===== src/rtl/calc_pkg.sv =====
// ----------------------------------------------------------------------------
// calc_pkg
// Shared types and constants for the calculator frame sequencer.
//   state_t          : frame sequencer FSM states
//   opcode_t         : 3-bit calculator opcode
//   HDR_SYNC_DEFAULT : default value of the header sync field
//   HDR_* positions  : bit fields inside the header byte
// ----------------------------------------------------------------------------
package calc_pkg;

  typedef enum logic [2:0] {
    S_HDR  = 3'd0,
    S_A    = 3'd1,
    S_B    = 3'd2,
    S_EXEC = 3'd3,
    S_WAIT = 3'd4,
    S_OUT  = 3'd5
  } state_t;

  typedef logic [2:0] opcode_t;

  localparam logic [2:0] HDR_SYNC_DEFAULT = 3'b101;

  // Header layout: [7:5] sync, [4:3] don't care, [2:0] opcode
  localparam int HDR_SYNC_MSB = 7;
  localparam int HDR_SYNC_LSB = 5;
  localparam int HDR_OP_MSB   = 2;
  localparam int HDR_OP_LSB   = 0;

  function automatic logic hdr_sync_ok(input logic [7:0] hdr, input logic [2:0] sync);
    return hdr[HDR_SYNC_MSB:HDR_SYNC_LSB] == sync;
  endfunction

  function automatic opcode_t hdr_opcode(input logic [7:0] hdr);
    return hdr[HDR_OP_MSB:HDR_OP_LSB];
  endfunction

endpackage


===== src/rtl/calc_frame_timer.sv =====
// ----------------------------------------------------------------------------
// calc_frame_timer
// Inter-byte timeout counter for the frame sequencer. Counts idle cycles while
// enabled and flags expiry when the count reaches TIMEOUT_CYCLES-1 on an
// enabled cycle. TIMEOUT_CYCLES = 0 disables expiry entirely.
//   clk_i    : clock
//   rst_ni   : asynchronous active-low reset
//   clear_i  : force the count back to zero (wins over enable_i)
//   enable_i : count this cycle (waiting for a byte, none accepted)
//   expire_o : combinational; terminal count reached on an enabled cycle
// ----------------------------------------------------------------------------
module calc_frame_timer #(
  parameter int TIMEOUT_CYCLES = 255
) (
  input  logic clk_i,
  input  logic rst_ni,
  input  logic clear_i,
  input  logic enable_i,
  output logic expire_o
);

  localparam int  CW = (TIMEOUT_CYCLES > 1) ? $clog2(TIMEOUT_CYCLES) : 1;
  localparam bit  TIMER_ON = (TIMEOUT_CYCLES > 0);
  localparam logic [CW-1:0] TERM = CW'((TIMEOUT_CYCLES > 0) ? TIMEOUT_CYCLES - 1 : 0);

  logic [CW-1:0] count_q, count_d;
  logic          expire;

  assign expire   = TIMER_ON && enable_i && (count_q == TERM);
  assign expire_o = expire;

  // Expiry resets the count so the next frame starts from zero; with the
  // timer disabled the count is held so it can never wrap.
  always_comb begin
    count_d = count_q;
    if (clear_i || expire) begin
      count_d = '0;
    end else if (enable_i && TIMER_ON) begin
      count_d = count_q + CW'(1);
    end
  end

  always_ff @(posedge clk_i or negedge rst_ni) begin
    if (!rst_ni) begin
      count_q <= '0;
    end else begin
      count_q <= count_d;
    end
  end

endmodule


===== src/rtl/calc_frame_sequencer.sv =====
// ----------------------------------------------------------------------------
// calc_frame_sequencer
// Accepts a 3-byte frame (header, A, B) on a valid/ready byte stream, drives the
// calculator load/execute strobes in order, captures the result and zero flag
// and offers them on a valid/ready result stream.
//   clk_i, rst_ni          : clock, asynchronous active-low reset
//   in_data_i/valid_i      : incoming frame bytes
//   in_ready_o             : byte accepted when in_valid_i && in_ready_o
//   calc_input_o           : operand bus to the calculator
//   calc_opcode_o          : opcode to the calculator
//   calc_load_opcode_o     : one-cycle opcode load strobe
//   calc_load_a_o/_b_o     : one-cycle operand load strobes
//   calc_execute_o         : one-cycle execute strobe
//   calc_result_i/zero_i   : calculator result register and zero flag
//   res_data_o/zero_o      : captured result
//   res_valid_o/ready_i    : result stream handshake
//   err_hdr_o              : one-cycle pulse, header sync rejected
//   err_timeout_o          : one-cycle pulse, frame aborted by timeout
//
// state  | meaning
// -------+-------------------------------------------------------------
// S_HDR  | waiting for header byte
// S_A    | waiting for operand A (timeout active)
// S_B    | waiting for operand B (timeout active)
// S_EXEC | load_b on the bus; issue execute next cycle
// S_WAIT | execute on the bus, then capture calculator result
// S_OUT  | result held on res_* until res_ready_i
// ----------------------------------------------------------------------------
module calc_frame_sequencer
  import calc_pkg::*;
#(
  parameter int         TIMEOUT_CYCLES = 255,
  parameter logic [2:0] HDR_SYNC       = HDR_SYNC_DEFAULT
) (
  input  logic       clk_i,
  input  logic       rst_ni,
  input  logic [7:0] in_data_i,
  input  logic       in_valid_i,
  output logic       in_ready_o,
  output logic [7:0] calc_input_o,
  output logic [2:0] calc_opcode_o,
  output logic       calc_load_opcode_o,
  output logic       calc_load_a_o,
  output logic       calc_load_b_o,
  output logic       calc_execute_o,
  input  logic [7:0] calc_result_i,
  input  logic       calc_zero_i,
  output logic [7:0] res_data_o,
  output logic       res_zero_o,
  output logic       res_valid_o,
  input  logic       res_ready_i,
  output logic       err_hdr_o,
  output logic       err_timeout_o
);

  state_t     state_q, state_d;

  logic [7:0] calc_input_q, calc_input_d;
  opcode_t    calc_opcode_q, calc_opcode_d;
  logic       load_opcode_q, load_opcode_d;
  logic       load_a_q, load_a_d;
  logic       load_b_q, load_b_d;
  logic       execute_q, execute_d;
  logic [7:0] res_data_q, res_data_d;
  logic       res_zero_q, res_zero_d;
  logic       res_valid_q, res_valid_d;
  logic       err_hdr_q, err_hdr_d;
  logic       err_timeout_q, err_timeout_d;

  logic       accept;
  logic       hdr_ok;
  logic       in_frame;
  logic       expire;

  assign in_ready_o = (state_q == S_HDR) || (state_q == S_A) || (state_q == S_B);
  assign accept     = in_valid_i && in_ready_o;
  assign hdr_ok     = hdr_sync_ok(in_data_i, HDR_SYNC);
  assign in_frame   = (state_q == S_A) || (state_q == S_B);

  calc_frame_timer #(
    .TIMEOUT_CYCLES(TIMEOUT_CYCLES)
  ) u_timer (
    .clk_i   (clk_i),
    .rst_ni  (rst_ni),
    .clear_i (accept || !in_frame),
    .enable_i(in_frame && !accept),
    .expire_o(expire)
  );

  // State and output registers
  always_ff @(posedge clk_i or negedge rst_ni) begin
    if (!rst_ni) begin
      state_q       <= S_HDR;
      calc_input_q  <= '0;
      calc_opcode_q <= '0;
      load_opcode_q <= 1'b0;
      load_a_q      <= 1'b0;
      load_b_q      <= 1'b0;
      execute_q     <= 1'b0;
      res_data_q    <= '0;
      res_zero_q    <= 1'b0;
      res_valid_q   <= 1'b0;
      err_hdr_q     <= 1'b0;
      err_timeout_q <= 1'b0;
    end else begin
      state_q       <= state_d;
      calc_input_q  <= calc_input_d;
      calc_opcode_q <= calc_opcode_d;
      load_opcode_q <= load_opcode_d;
      load_a_q      <= load_a_d;
      load_b_q      <= load_b_d;
      execute_q     <= execute_d;
      res_data_q    <= res_data_d;
      res_zero_q    <= res_zero_d;
      res_valid_q   <= res_valid_d;
      err_hdr_q     <= err_hdr_d;
      err_timeout_q <= err_timeout_d;
    end
  end

  // Next-state logic. S_WAIT lasts until the execute strobe has been on the
  // bus for a full cycle, so the calculator's result register has updated
  // before it is captured.
  always_comb begin
    state_d = state_q;
    unique case (state_q)
      S_HDR:  if (accept && hdr_ok) state_d = S_A;
      S_A: begin
        if (accept)      state_d = S_B;
        else if (expire) state_d = S_HDR;
      end
      S_B: begin
        if (accept)      state_d = S_EXEC;
        else if (expire) state_d = S_HDR;
      end
      S_EXEC: state_d = S_WAIT;
      S_WAIT: if (!execute_q) state_d = S_OUT;
      S_OUT:  if (res_ready_i) state_d = S_HDR;
      default: state_d = S_HDR;
    endcase
  end

  // Output next values: strobes default low, data buses hold their value.
  always_comb begin
    calc_input_d  = calc_input_q;
    calc_opcode_d = calc_opcode_q;
    load_opcode_d = 1'b0;
    load_a_d      = 1'b0;
    load_b_d      = 1'b0;
    execute_d     = 1'b0;
    res_data_d    = res_data_q;
    res_zero_d    = res_zero_q;
    res_valid_d   = res_valid_q;
    err_hdr_d     = 1'b0;
    err_timeout_d = 1'b0;
    unique case (state_q)
      S_HDR: begin
        if (accept) begin
          if (hdr_ok) begin
            calc_opcode_d = hdr_opcode(in_data_i);
            load_opcode_d = 1'b1;
          end else begin
            err_hdr_d = 1'b1;
          end
        end
      end
      S_A: begin
        if (accept) begin
          calc_input_d = in_data_i;
          load_a_d     = 1'b1;
        end else if (expire) begin
          err_timeout_d = 1'b1;
        end
      end
      S_B: begin
        if (accept) begin
          calc_input_d = in_data_i;
          load_b_d     = 1'b1;
        end else if (expire) begin
          err_timeout_d = 1'b1;
        end
      end
      S_EXEC: execute_d = 1'b1;
      S_WAIT: begin
        if (!execute_q) begin
          res_data_d  = calc_result_i;
          res_zero_d  = calc_zero_i;
          res_valid_d = 1'b1;
        end
      end
      S_OUT: if (res_ready_i) res_valid_d = 1'b0;
      default: ;
    endcase
  end

  assign calc_input_o       = calc_input_q;
  assign calc_opcode_o      = calc_opcode_q;
  assign calc_load_opcode_o = load_opcode_q;
  assign calc_load_a_o      = load_a_q;
  assign calc_load_b_o      = load_b_q;
  assign calc_execute_o     = execute_q;
  assign res_data_o         = res_data_q;
  assign res_zero_o         = res_zero_q;
  assign res_valid_o        = res_valid_q;
  assign err_hdr_o          = err_hdr_q;
  assign err_timeout_o      = err_timeout_q;

endmodule


===== config.mk =====
export PLATFORM = asap7
export DESIGN_NAME = calc_frame_sequencer
export DESIGN_NICKNAME = d
export VERILOG_FILES = /design/src/rtl/calc_pkg.sv /design/src/rtl/calc_frame_timer.sv /design/src/rtl/calc_frame_sequencer.sv
export SDC_FILE = /design/constraint.sdc
export NUM_CORES = 1
export LEC_CHECK = 0
export ABC_CLOCK_PERIOD_IN_PS = 380
export CORE_ASPECT_RATIO = 0.9
export CORE_MARGIN = 2.5
export CORE_UTILIZATION = 50
export CORNER = TC
export DETAILED_ROUTE_END_ITERATION = 6
export DONT_BUFFER_PORTS = 1
export PLACE_DENSITY_LB_ADDON = 0.2
export SLEW_MARGIN = 10
export SYNTH_ARGS = -nofsm -noshare
export SYNTH_HDL_FRONTEND = slang
export SYNTH_SLANG_ARGS = --single-unit

===== constraint.sdc =====
# times in ps, capacitances in fF
create_clock -name clk_i -period 380 [get_ports clk_i]
set_clock_uncertainty 5 [all_clocks]
set_input_delay 38 -clock clk_i [delete_from_list [all_inputs] [get_ports clk_i]]
set_output_delay 38 -clock clk_i [all_outputs]
set_load 2 [all_outputs]

After elaboration in Yosys (flattened, before gate mapping)
Cells that the tools add are included.
{"block": "word_totals", "input_bits": 21, "reg_bits": 38, "output_inout_bits": 28, "wordCells": 70}
{"block": "classes", "reduce_logical": 20, "add_sub_neg": 1, "eq_ne": 10, "muxes": 25, "n_bitwise": 1}
{"op": "$mux 3", "count": 6}
{"op": "$pmux 3 s6", "count": 1}
{"op": "$mux 8", "count": 2}
{"op": "$mux 1", "count": 15}
{"op": "$eq 3x3->1 const B", "count": 3}
{"op": "$reduce_and 3->1", "count": 3}
{"op": "$add 8x1->8 const B", "count": 1}
{"op": "$eq 8x8->1 const B", "count": 1}
{"op": "$eq 3x2->1 const B", "count": 2}
{"op": "$logic_or 1x1->1", "count": 5}
{"op": "$logic_and 1x1->1", "count": 4}
{"op": "$ne 2x2->1 const B", "count": 2}
{"op": "$reduce_and 2->1", "count": 2}
{"op": "$reduce_bool 2->1", "count": 2}
{"op": "$eq 3x1->1 const B", "count": 1}
{"op": "$logic_not 3->1", "count": 1}
{"op": "$logic_not 1->1", "count": 2}
{"op": "$ne 2x1->1 const B", "count": 1}
{"op": "$pmux 1 s2", "count": 1}
{"op": "$reduce_or 2->1", "count": 1}
{"op": "$not 1->1", "count": 1}

Depth between registers and ports, before layout
Gate-level depths: netlist (run 1).
{"block": "depth", "word_depth": 10, "mapped_depth": 7, "mapped_depth_nobuf": 4}

Cells and area by module
From an unflattened synthesis (run 1), not the netlist that was laid out.
{"block": "hier_totals", "cells_unflattened": 203, "area_unflattened_um2": 29.029}
{"mod": "calc_frame_sequencer", "area_each_um2": 20.791, "cells_per_inst": 145, "instances": 1, "seq_area_each_um2": 11.372}
{"mod": "calc_frame_timer", "area_each_um2": 8.238, "cells_per_inst": 58, "instances": 1, "seq_area_each_um2": 3.033}

Worst setup path after synthesis (run 1)
OpenSTA, ideal clock, no wires.
{"block": "synth_timing", "path_kind": "register to register", "from": "register u_timer.count_q[0]", "to": "register u_timer.count_q[7]", "arrival_ps": 223.6, "path_slack_ps": 132.6, "path_stages_with_launch": 5, "required_ps": 356.2, "n_path_buf": 0, "setup_time_ps": 18.8, "synth_period_minus_slack_ps": 247.4, "cell_sequence": "DFFASRHQNx1 OR5x1 OR3x1 XOR2x2 AND2x2"}
{"block": "synth_between", "elab_chain_len": 4, "elab_cells_between_ends": 7, "cone_classes": "add/sub: 1; eq/ne: 1; mux: 2; reduce/logical: 3"}
{"element": "start: declaration", "line": "calc_frame_timer.sv:26", "text": "logic [CW-1:0] count_q, count_d;"}
{"element": "start signal: assignment", "line": "calc_frame_timer.sv:47", "text": "count_q <= count_d;"}
{"element": "branches (longest 3 deep; another with $add 8x1->8)"}
{"element": "$mux 8 (*)", "line": "calc_frame_timer.sv:36", "text": "if (clear_i || expire) begin"}
{"element": "net u_timer.count_d[7]", "line": "calc_frame_timer.sv:26"}
Mark *: on every way through the listed nets, which the timed path passes. The select of a mux whose other input is x is not followed.
A chain may end at the register's enable or synchronous reset.

Worst setup path in the final report (run 1)
{"block": "layout_timing", "from": "register state_q[2]", "to": "register res_data_q[2], in the netlist res_data_o[2]"}
{"block": "layout_between", "elab_chain_len": 2}
{"element": "start: declaration", "line": "calc_frame_sequencer.sv:56", "text": "state_t state_q, state_d;"}
{"element": "start signal: assignment", "line": "calc_frame_sequencer.sv:106", "text": "state_q <= state_d;"}
{"element": "$eq 3x3->1", "line": "calc_frame_sequencer.sv:156", "text": "unique case (state_q)"}
{"element": "$reduce_and 2->1 (no source line)"}
{"element": "end signal: assignment", "line": "calc_frame_sequencer.sv:113", "text": "res_data_q <= res_data_d;"}
{"element": "end: declaration", "line": "calc_frame_sequencer.sv:64", "text": "logic [7:0] res_data_q, res_data_d;"}
Every way passes these cells.

==> impl_metrics.tcl, run 1 <==
set metrics [dict create \
    top_usage_layer "M3" \
    r2r_cells 6 \
    num-fill-cells 254 \
    p_leak_nw 18.7 \
    power_density_nw_per_um2 14800 \
    vias 1738 \
    wire_per_inst_um 1.70 \
    critPathMaxFanout 19 \
    antenna_left 0 \
    hold_buffers 40 \
    die_x_um 12.6 \
    cts_tree "built" \
    placed_area_um2 28.3 \
    drt_pass1_iterations 4 \
    grt.total_usage_pct 4.25 \
    cp-start-kind "flip-flop" \
    initial_core_util_pct 53.4 \
    netlist_area_um2 26.2 \
    path_cells "BUFx3 -> INVx1 -> AND4x1 -> NOR2x1 -> AO21x1 -> BUFx2" \
    final_nets 279 \
    ctsResizeCount 0 \
    drc 0 \
    grt_pass1_vias 1698 \
    worstSetupPathType "flip-flop to flip-flop" \
    outcome "complete, no violations" \
    clk_pin_slew_ps 32 \
    core-area_um2 49.0 \
    num_io_pins 49 \
    ys_seq_elements 38 \
    layout-drive-gt1-share_pct 27.2 \
    hp-start "in_data_i[7]" \
    critPathMaxStageDelay_ps 102 \
    finalSetupViolCount 0 \
    syn_avg_cell_area_um2 0.148 \
    finish.instance_area_um2 32.0 \
    crit_family "simple AND/OR/NAND/NOR gates" \
    placed_cells 256 \
    max_slew_margin_pct 48.0 \
    syn_inst 177 \
    postCtsSetupBuffers 0 \
    die_height_um 11.9 \
    hold_class "input pin to flip-flop" \
    dp_hpwl_um 379 \
    port-buffer-count 0 \
    m3_usage_pct 9.25 \
    ys_types 27 \
    worstPathArrival_ps 348 \
    grt-ovfl-total 0 \
    grt_max_degree 39 \
    yosysSeqAreaShare_pct 55.1 \
    antenna_cells 0 \
    htree_levels 2 \
    cts.sinks 38 \
    cts_root_buffer "BUFx2" \
    final-instance-count-excl-fill 305 \
    cp-end-kind "flip-flop" \
    maxSlewViolCount 0 \
    rrSetupSlack_ps 74 \
    grtUsagem4_pct 2.12 \
    cts_inserted_buffers 5 \
    drtIter0Drc 46 \
    tightestPinTransition_ps 166 \
    path_buf_inv 3 \
    whs_ps 4.42 \
    wirelength_um 520 \
    hold_path_end "calc_input_o[7]" \
    insertion_delay_ps 51 \
    rsz0062_at_grt "false" \
    gp_congestion 0.502 \
    finalHoldViolCount 0 \
    ir_drop_v 0.00277 \
    use_m2_pct 7.44 \
    grt_pass1_wl_um 825 \
    finalCritPeriodShare_pct 80.4 \
    clock_path_buffers 2 \
    crit_required_ps 422 \
    area_growth_pct 22.3 \
    timing.final.crit_period_ps 306 \
    setup_tns_ps 0 \
    slowest_stage "AND4x1" \
    dieArea_um2 150 \
    holdPathStages 2 \
    setup_ws_ps 74.3 \
    rows 24 \
    fmax_mhz 3270 \
    r2r_start "state_q[2]" \
    viasPerCell 5.70 \
    dp_slack_ps 103 \
    drv_cap 0 \
    reg2reg_to "res_data_o[2]" \
    ys_warn_count 1 \
]
[final cells by class]
class | count | area [µm²] | area share, %
well taps | 48 | 1.40 | 4.38
flip-flops and latches | 38 | 14.4 | 45.0
repair buffers | 44 | 3.22 | 10.1
multi-input cells | 96 | 9.23 | 28.9
inverters | 35 | 1.53 | 4.79
tie cells | 38 | 1.66 | 5.20
clock buffers | 6 | 0.539 | 1.69
[flip-flops by register name, summed over array words and instances, names as in the netlist]
signal              cells
calc_load_a_o           1
calc_input_o            8
u_timer.count_q         8
res_zero_o              1
state_q                 3
err_hdr_o               1
err_timeout_o           1
res_valid_o             1
res_data_o              8
calc_load_opcode_o      1
calc_opcode_o           3
calc_load_b_o           1
calc_execute_o          1
[per-layer routing]
layer | share of wire, % | wire length [µm]
M7 | 0 | 0
M6 | 0 | 0
M5 | 7.1 | 37
M4 | 8.5 | 44
M3 | 51 | 267
M2 | 33 | 170
[per-stage QoR]
step	total power, W	utilization, %
after floorplan	0.000379	-
after global placement	0.000381	57.8
after detailed placement	0.000384	57.8
after CTS	0.000474	64.9
after global routing	0.000493	65.3
final	0.000473	65.3
[worst max-delay path by stage]
| stage | end | slack, ps | depth (start not counted) | start |
|---|---|---|---|---|
| 2_1_floorplan | u_timer.count_q[7] | 133 | 4 | u_timer.count_q[0] |
| 5_1_grt | res_data_o[2] | 61 | 6 | state_q[2] |
| 6_report | res_data_o[2] | 74 | 6 | state_q[2] |
| 3_3_place_gp | calc_input_o[5] | 108 | 3 | state_q[1] |
| 4_1_cts | res_data_o[2] | 80 | 6 | state_q[2] |
| 3_5_place_dp | calc_input_o[6] | 103 | 3 | state_q[1] |
[logic make-up (layout without fill, tap and decap cells)]
family / count (synthesis) / in the layout / share of synthesized area [%]
AOI/OAI and AO/OA: 31 / 31 / 11.8
other: 1 / 38 / 0.167
and+or+nand+nor: 62 / 62 / 21.6
xor gates and xnor gates: 3 / 3 / 1.90
buffers and inverters: 42 / 85 / 9.48
DFF: 38 / 38 / 55.1
[power by group]
part	internal, W	switching [W]	total (W)
Clock	0.0000223	0.0000337	0.0000560
Combinational	0.000109	0.000116	0.000225
Sequential	0.000159	0.0000340	0.000193
[synthesized netlist by cell type]
| library cell | number | area (µm²) |
|---|---|---|
| AND2x2 | 8 | 0.700 |
| AND3x1 | 11 | 0.962 |
| AND4x1 | 4 | 0.408 |
| AND4x2 | 1 | 0.117 |
| AO21x1 | 23 | 2.01 |
| AO21x2 | 2 | 0.204 |
| AO221x2 | 1 | 0.160 |
| BUFx12f | 1 | 0.262 |
| BUFx2 | 1 | 0.0729 |
| BUFx3 | 2 | 0.175 |
| BUFx6f | 3 | 0.437 |
| DFFASRHQNx1 | 38 | 14.4 |
| INVx1 | 35 | 1.53 |
| NAND2x1 | 8 | 0.700 |
| NAND3x1 | 1 | 0.160 |
| NOR2x1 | 20 | 1.75 |
| OA21x2 | 2 | 0.204 |
| OA221x2 | 1 | 0.233 |
| OAI21x1 | 1 | 0.117 |
| OAI22x1 | 1 | 0.146 |
| OR2x2 | 3 | 0.262 |
| OR3x1 | 3 | 0.262 |
| OR4x1 | 1 | 0.102 |
| OR5x1 | 2 | 0.233 |
| TIEHIx1 | 1 | 0.0437 |
| XOR2x1 | 1 | 0.175 |
| XOR2x2 | 2 | 0.321 |
[placed cells by master, fill, tap and decap left out, drive strengths merged]
cell type,instances
AND2,8
AND3,11
OR5,2
OA21,2
OR2,3
OAI21,1
TIEHI,38
NAND2,8
OA221,1
AO221,1
BUF,50
OR4,1
AO21,25
NAND3,1
OAI22,1
NOR2,20
DFFASRHQN,38
OR3,3
AND4,5
INV,35
XOR2,3
Power figures use the tool's default switching activity.
==> run 2: changes to the inputs <==
- ABC_CLOCK_PERIOD_IN_PS: 380 -> 320
- clock period: 380 -> 320 ps (I/O delays scaled with it)
==> impl_metrics.tcl, run 2 (same netlist as run 1, synthesis figures left out) <==
set metrics [dict create \
    grt_pass1_wl_um 862 \
    whs_ps -0.379 \
    r2r_cells 6 \
    gp_congestion 0.515 \
    startpoint "state_q[1]" \
    power_density_nw_per_um2 18200 \
    r2r_start "state_q[1]" \
    setup_tns_ps 0 \
    tightestPinTransition_ps 159 \
    htree_levels 2 \
    drv_cap 0 \
    wirelength_um 546 \
    layout_common_cells "51 x BUFx2, 38 x DFFASRHQNx1, 38 x TIEHIx1" \
    final_nets 284 \
    area_growth_pct 25.1 \
    finalHoldViolCount 1 \
    wire_per_inst_um 1.75 \
    vias 1820 \
    drc 0 \
    die_height_um 11.9 \
    grt_pass1_vias 1775 \
    reg2reg_to "calc_input_o[4]" \
    antenna_cells 0 \
    finalSetupViolCount 0 \
    cts_root_buffer "BUFx2" \
    die_x_um 12.6 \
    maxSlewViolCount 0 \
    outcome "finished, violations left" \
    drt_pass1_iterations 4 \
    dieArea_um2 150 \
    ir_drop_v 0.00389 \
    cts.sinks 38 \
    finalCritPeriodShare_pct 86.3 \
    worstSetupPathType "flip-flop to flip-flop" \
    worstPathArrival_ps 308 \
    critPathMaxStageDelay_ps 97 \
    p_leak_nw 19.7 \
    slowest_stage "DFFASRHQNx1" \
    clock_path_buffers 2 \
    hold_class "input pin to async pin" \
    initial_core_util_pct 53.4 \
    antenna_left 0 \
    rsz0062_at_grt "false" \
    drtIter0Drc 100 \
    rows 24 \
    rrSetupSlack_ps 44 \
    timing.final.crit_period_ps 276 \
    grt-ovfl-total 0 \
    cts_tree "built" \
    clk_pin_slew_ps 35 \
    dp_hpwl_um 386 \
    p_total_w 0.000596 \
    crit_required_ps 351 \
    grt.total_usage_pct 4.46 \
    cp-end-kind "flip-flop" \
    viasPerCell 5.83 \
    cts_inserted_buffers 5 \
    final_common_cell "BUFx2" \
    layout-drive-gt1-share_pct 29.2 \
    num_io_pins 49 \
    core-area_um2 49.0 \
    port-buffer-count 0 \
    critPathMaxFanout 16 \
    insertion_delay_ps 53 \
    violations "negative hold slack" \
    path_cells "XOR2x1 -> AND3x1 -> BUFx3 -> NOR2x1 -> AO21x1 -> BUFx2" \
    max_slew_margin_pct 50.4 \
    cp-start-kind "flip-flop" \
    fmax_mhz 3620 \
    grt_max_degree 39 \
]
-- run 2: worst max path at each step --
stage	end	depth (start not counted)
global route	calc_input_o[3]	6
finish	calc_input_o[4]	6
floorplan	u_timer.count_q[7]	4
global placement	u_timer.count_q[7]	4
CTS	calc_input_o[3]	6
detailed placement	u_timer.count_q[7]	4
-- run 2: metrics by stage --
step | cells | instance area [µm²] | util, % | setup slack (ps) | hold WS [ps]
2_1_floorplan | 214 | 27.8 | - | 72.6 | 5.84
3_3_place_gp | 258 | 28.5 | 58.2 | 69.8 | 6.93
3_5_place_dp | 258 | 28.5 | 58.2 | 64.1 | 6.89
4_1_cts | 310 | 32.6 | 66.5 | 48.2 | 0.0675
5_1_grt | 312 | 32.7 | 66.8 | 37.8 | 0.303
6_report | 312 | 32.7 | 66.8 | 43.9 | -0.379
-- run 2: area by class of cell --
type / count / area [µm²]
Fill cell: 252 / 16.3
Sequential cell: 38 / 14.4
Multi-Input combinational cell: 96 / 9.23
Timing Repair Buffer: 49 / 3.62
Tie cell: 38 / 1.66
Inverter: 35 / 1.53
Tap cell: 48 / 1.40
Clock buffer: 8 / 0.889
-- run 2: worst max-delay path, delay by kind of cell, from the launching register on --
kind	cells	cell delay (ps)
compound gates	1	18
xor+xnor	1	44
buf+inv	2	51
flops	1	97
simple gates	2	41
-- run 2: timing repair --
item                       4_1_cts  5_1_grt
hold endpoints to repair        64        2
setup buffers                    0        0
setup endpoints to repair        0        0
resized for setup                0        0
hold buffers                    44        2
-- run 2: power by group --
| group | total (W) | switching, W | internal, W |
|---|---|---|---|
| logic | 0.000275 | 0.000139 | 0.000136 |
| registers | 0.000230 | 0.0000417 | 0.000188 |
| clock network | 0.0000911 | 0.0000440 | 0.0000471 |
-- run 2: routing by layer --
layer	wire (µm)	track usage, %	part of all wire, %
M7	0	0	0
M4	52	2.12	9.5
M2	170	7.71	31
M6	0	0	0
M5	54	2.60	9.9
M3	269	9.37	49
==> run 3: changes to the inputs <==
- ABC_AREA: not set -> 1
==> impl_metrics.tcl, run 3 <==
set metrics [dict create \
    cts_root_buffer "BUFx2" \
    setup_tns_ps 0 \
    power_density_nw_per_um2 18000 \
    synth_area_leader_cell "DFFASRHQNx1" \
    netlist_area_um2 27.6 \
    timing.final.crit_period_ps 269 \
    p_comb_share_pct 47.0 \
    postCtsSetupBuffers 0 \
    drv_cap 0 \
    whs_ps -6.86 \
    final_nets 284 \
    synth_flop_cell "DFFASRHQNx1" \
    p_int_w 0.000357 \
    dr_wl_m3_um 228 \
    reg2reg_to "res_data_o[0]" \
    share_seq_of_total_power_pct 38.6 \
    wire_per_inst_um 1.68 \
    rrSetupSlack_ps 51 \
    ctsResizeCount 0 \
    regArea_um2 14.4 \
    grt.total_usage_pct 4.27 \
    grt_pass1_wl_um 830 \
    syn_inst 193 \
    finalSetupViolCount 0 \
    ys_seq_elements 38 \
    multi_input_area_um2 10.4 \
    switching_share_pct 40.1 \
    core-area_um2 52.5 \
    yosys-top-cells-area "DFFASRHQNx1 52%, NAND2x1 7.0%, INVx1 6.8%, NOR2x1 6.7%, OA21x2 4.8%" \
    drt-m2-wl_um 178 \
    initial_core_util_pct 52.5 \
    outcome "finished, violations left" \
    layout-drive-gt1-share_pct 25.0 \
    finish.instance_area_um2 33.0 \
    finalHoldViolCount 11 \
    p_total_w 0.000596 \
    max_slew_margin_pct 43.8 \
    p_clk_share_pct 14.4 \
    drt_pass1_iterations 3 \
    wl_m4_um 96 \
    hold_class "input pin to async pin" \
    violations "negative hold slack" \
    critPathMaxFanout 19 \
    gp_congestion 0.502 \
    p_leak_nw 19.3 \
    dieArea_um2 154 \
    wirelength_um 526 \
    highest_layer "M5" \
    grt_pass1_vias 1629 \
    syn_avg_cell_area_um2 0.143 \
    r2r_cells 6 \
    die_x_um 12.8 \
    port-buffer-count 0 \
    antenna_cells 0 \
    rows 25 \
    cts_inserted_buffers 5 \
    viasPerCell 5.66 \
    synth_most_common_cell "INVx1" \
    clk_pin_slew_ps 32 \
    num_io_pins 49 \
    rsz0062_at_grt "false" \
    worstSetupPathType "flip-flop to flip-flop" \
    ys_types 25 \
    area_growth_pct 19.8 \
    vias 1777 \
    maxSlewViolCount 0 \
    p_sw_w 0.000239 \
    r2r_start "state_q[1]" \
    utilization_pct 62.9 \
    finalCritPeriodShare_pct 84.1 \
    cp-start-kind "flip-flop" \
    netlist.area_leader.share_pct 52.2 \
    drtIter0Drc 39 \
    cts.sinks 38 \
    cts_tree "built" \
    clock_path_buffers 2 \
    tightestPinTransition_ps 180 \
    grt_max_degree 39 \
    worstPathArrival_ps 301 \
    htree_levels 2 \
    ir_drop_v 0.00319 \
    layout_common_cells "43 x INVx1, 38 x DFFASRHQNx1, 38 x TIEHIx1, 38 x BUFx2, 22 x NAND2x1" \
    antenna_left 0 \
    num-fill-cells 289 \
    crit_required_ps 352 \
    cp-end-kind "flip-flop" \
    grt-ovfl-total 0 \
    final_common_cell "INVx1" \
    synth_top_cells_by_count "43 x INVx1, 38 x DFFASRHQNx1, 22 x NAND2x1" \
    die_height_um 12.0 \
    dp_hpwl_um 402 \
    async_reset_ff_share_pct 100 \
    yosysSeqAreaShare_pct 52.2 \
    drc 0 \
    placed_area_um2 29.9 \
    fmax_mhz 3710 \
    insertion_delay_ps 53 \
    ys_warn_count 1 \
]
[run 3: power by group through the flow]
stage          sequential, W  clock [W]  combinational (W)
4_1_cts             0.000230  0.0000868           0.000283
3_5_place_dp        0.000235          0           0.000252
2_1_floorplan       0.000220          0           0.000256
3_3_place_gp        0.000234          0           0.000250
6_report            0.000230  0.0000861           0.000280
5_1_grt             0.000233  0.0000913           0.000297
[run 3: what timing repair did]
item / in CTS / in global routing
endpoints found under the hold margin: 63 / 1
setup endpoints to repair: 0 / 0
hold buffers: 31 / 1
[run 3: stage by stage]
stage / instances / worst slack (ps) / hold slack, ps
final: 314 / 50.8 / -6.86
after global routing: 314 / 43.4 / 0.469
after CTS: 313 / 52.1 / 1.09
after detailed placement: 274 / 72.8 / 7.25
after global placement: 274 / 72.0 / 7.23
after floorplan: 230 / 98.0 / 5.84
[run 3: kinds of logic after synthesis]
family | count (synthesis) | synth area share [%]
AO/OA/AOI/OAI | 34 | 13.0
flip-flops | 38 | 52.2
XOR/XNOR | 2 | 1.16
buffers and inverters | 50 | 9.89
other | 1 | 0.159
AND/OR/NAND/NOR | 68 | 23.6
[run 3: final cells by class]
| cell class | count | share of cell area (%) |
|---|---|---|
| Sequential cell | 38 | 43.6 |
| Multi-Input combinational cell | 104 | 31.5 |
| Timing Repair Buffer | 33 | 7.33 |
| Inverter | 43 | 5.69 |
| Tie cell | 38 | 5.03 |
| Tap cell | 50 | 4.41 |
| Clock buffer | 8 | 2.47 |
[run 3: metal layers]
layer / vias to the layer above / global-route usage [%]
M1: 685 / -
M6: 0 / 0
M4: 28 / 3.60
M3: 120 / 7.43
M5: 0 / 1.66
M7: - / 0
M2: 944 / 8.49
[run 3: critical path, stage by stage (launching register included)]
cell and delay [ps]:
DFFASRHQNx1 90, NAND2x1 27, OR3x1 33, BUFx3 37
NAND2x1 19, OA21x2 23, BUFx2 17
[run 3: how the worst max path moves through the flow]
| stage | startpoint | to | slack, ps | cells past startpoint |
|---|---|---|---|---|
| 2_1_floorplan | state_q[0] | calc_input_o[2] | 98 | 7 |
| 3_3_place_gp | state_q[2] | state_q[0] | 72 | 6 |
| 3_5_place_dp | state_q[2] | state_q[0] | 73 | 6 |
| 4_1_cts | state_q[1] | res_data_o[4] | 52 | 6 |
| 5_1_grt | state_q[1] | res_data_o[4] | 43 | 6 |
| 6_report | state_q[1] | res_data_o[0] | 51 | 6 |
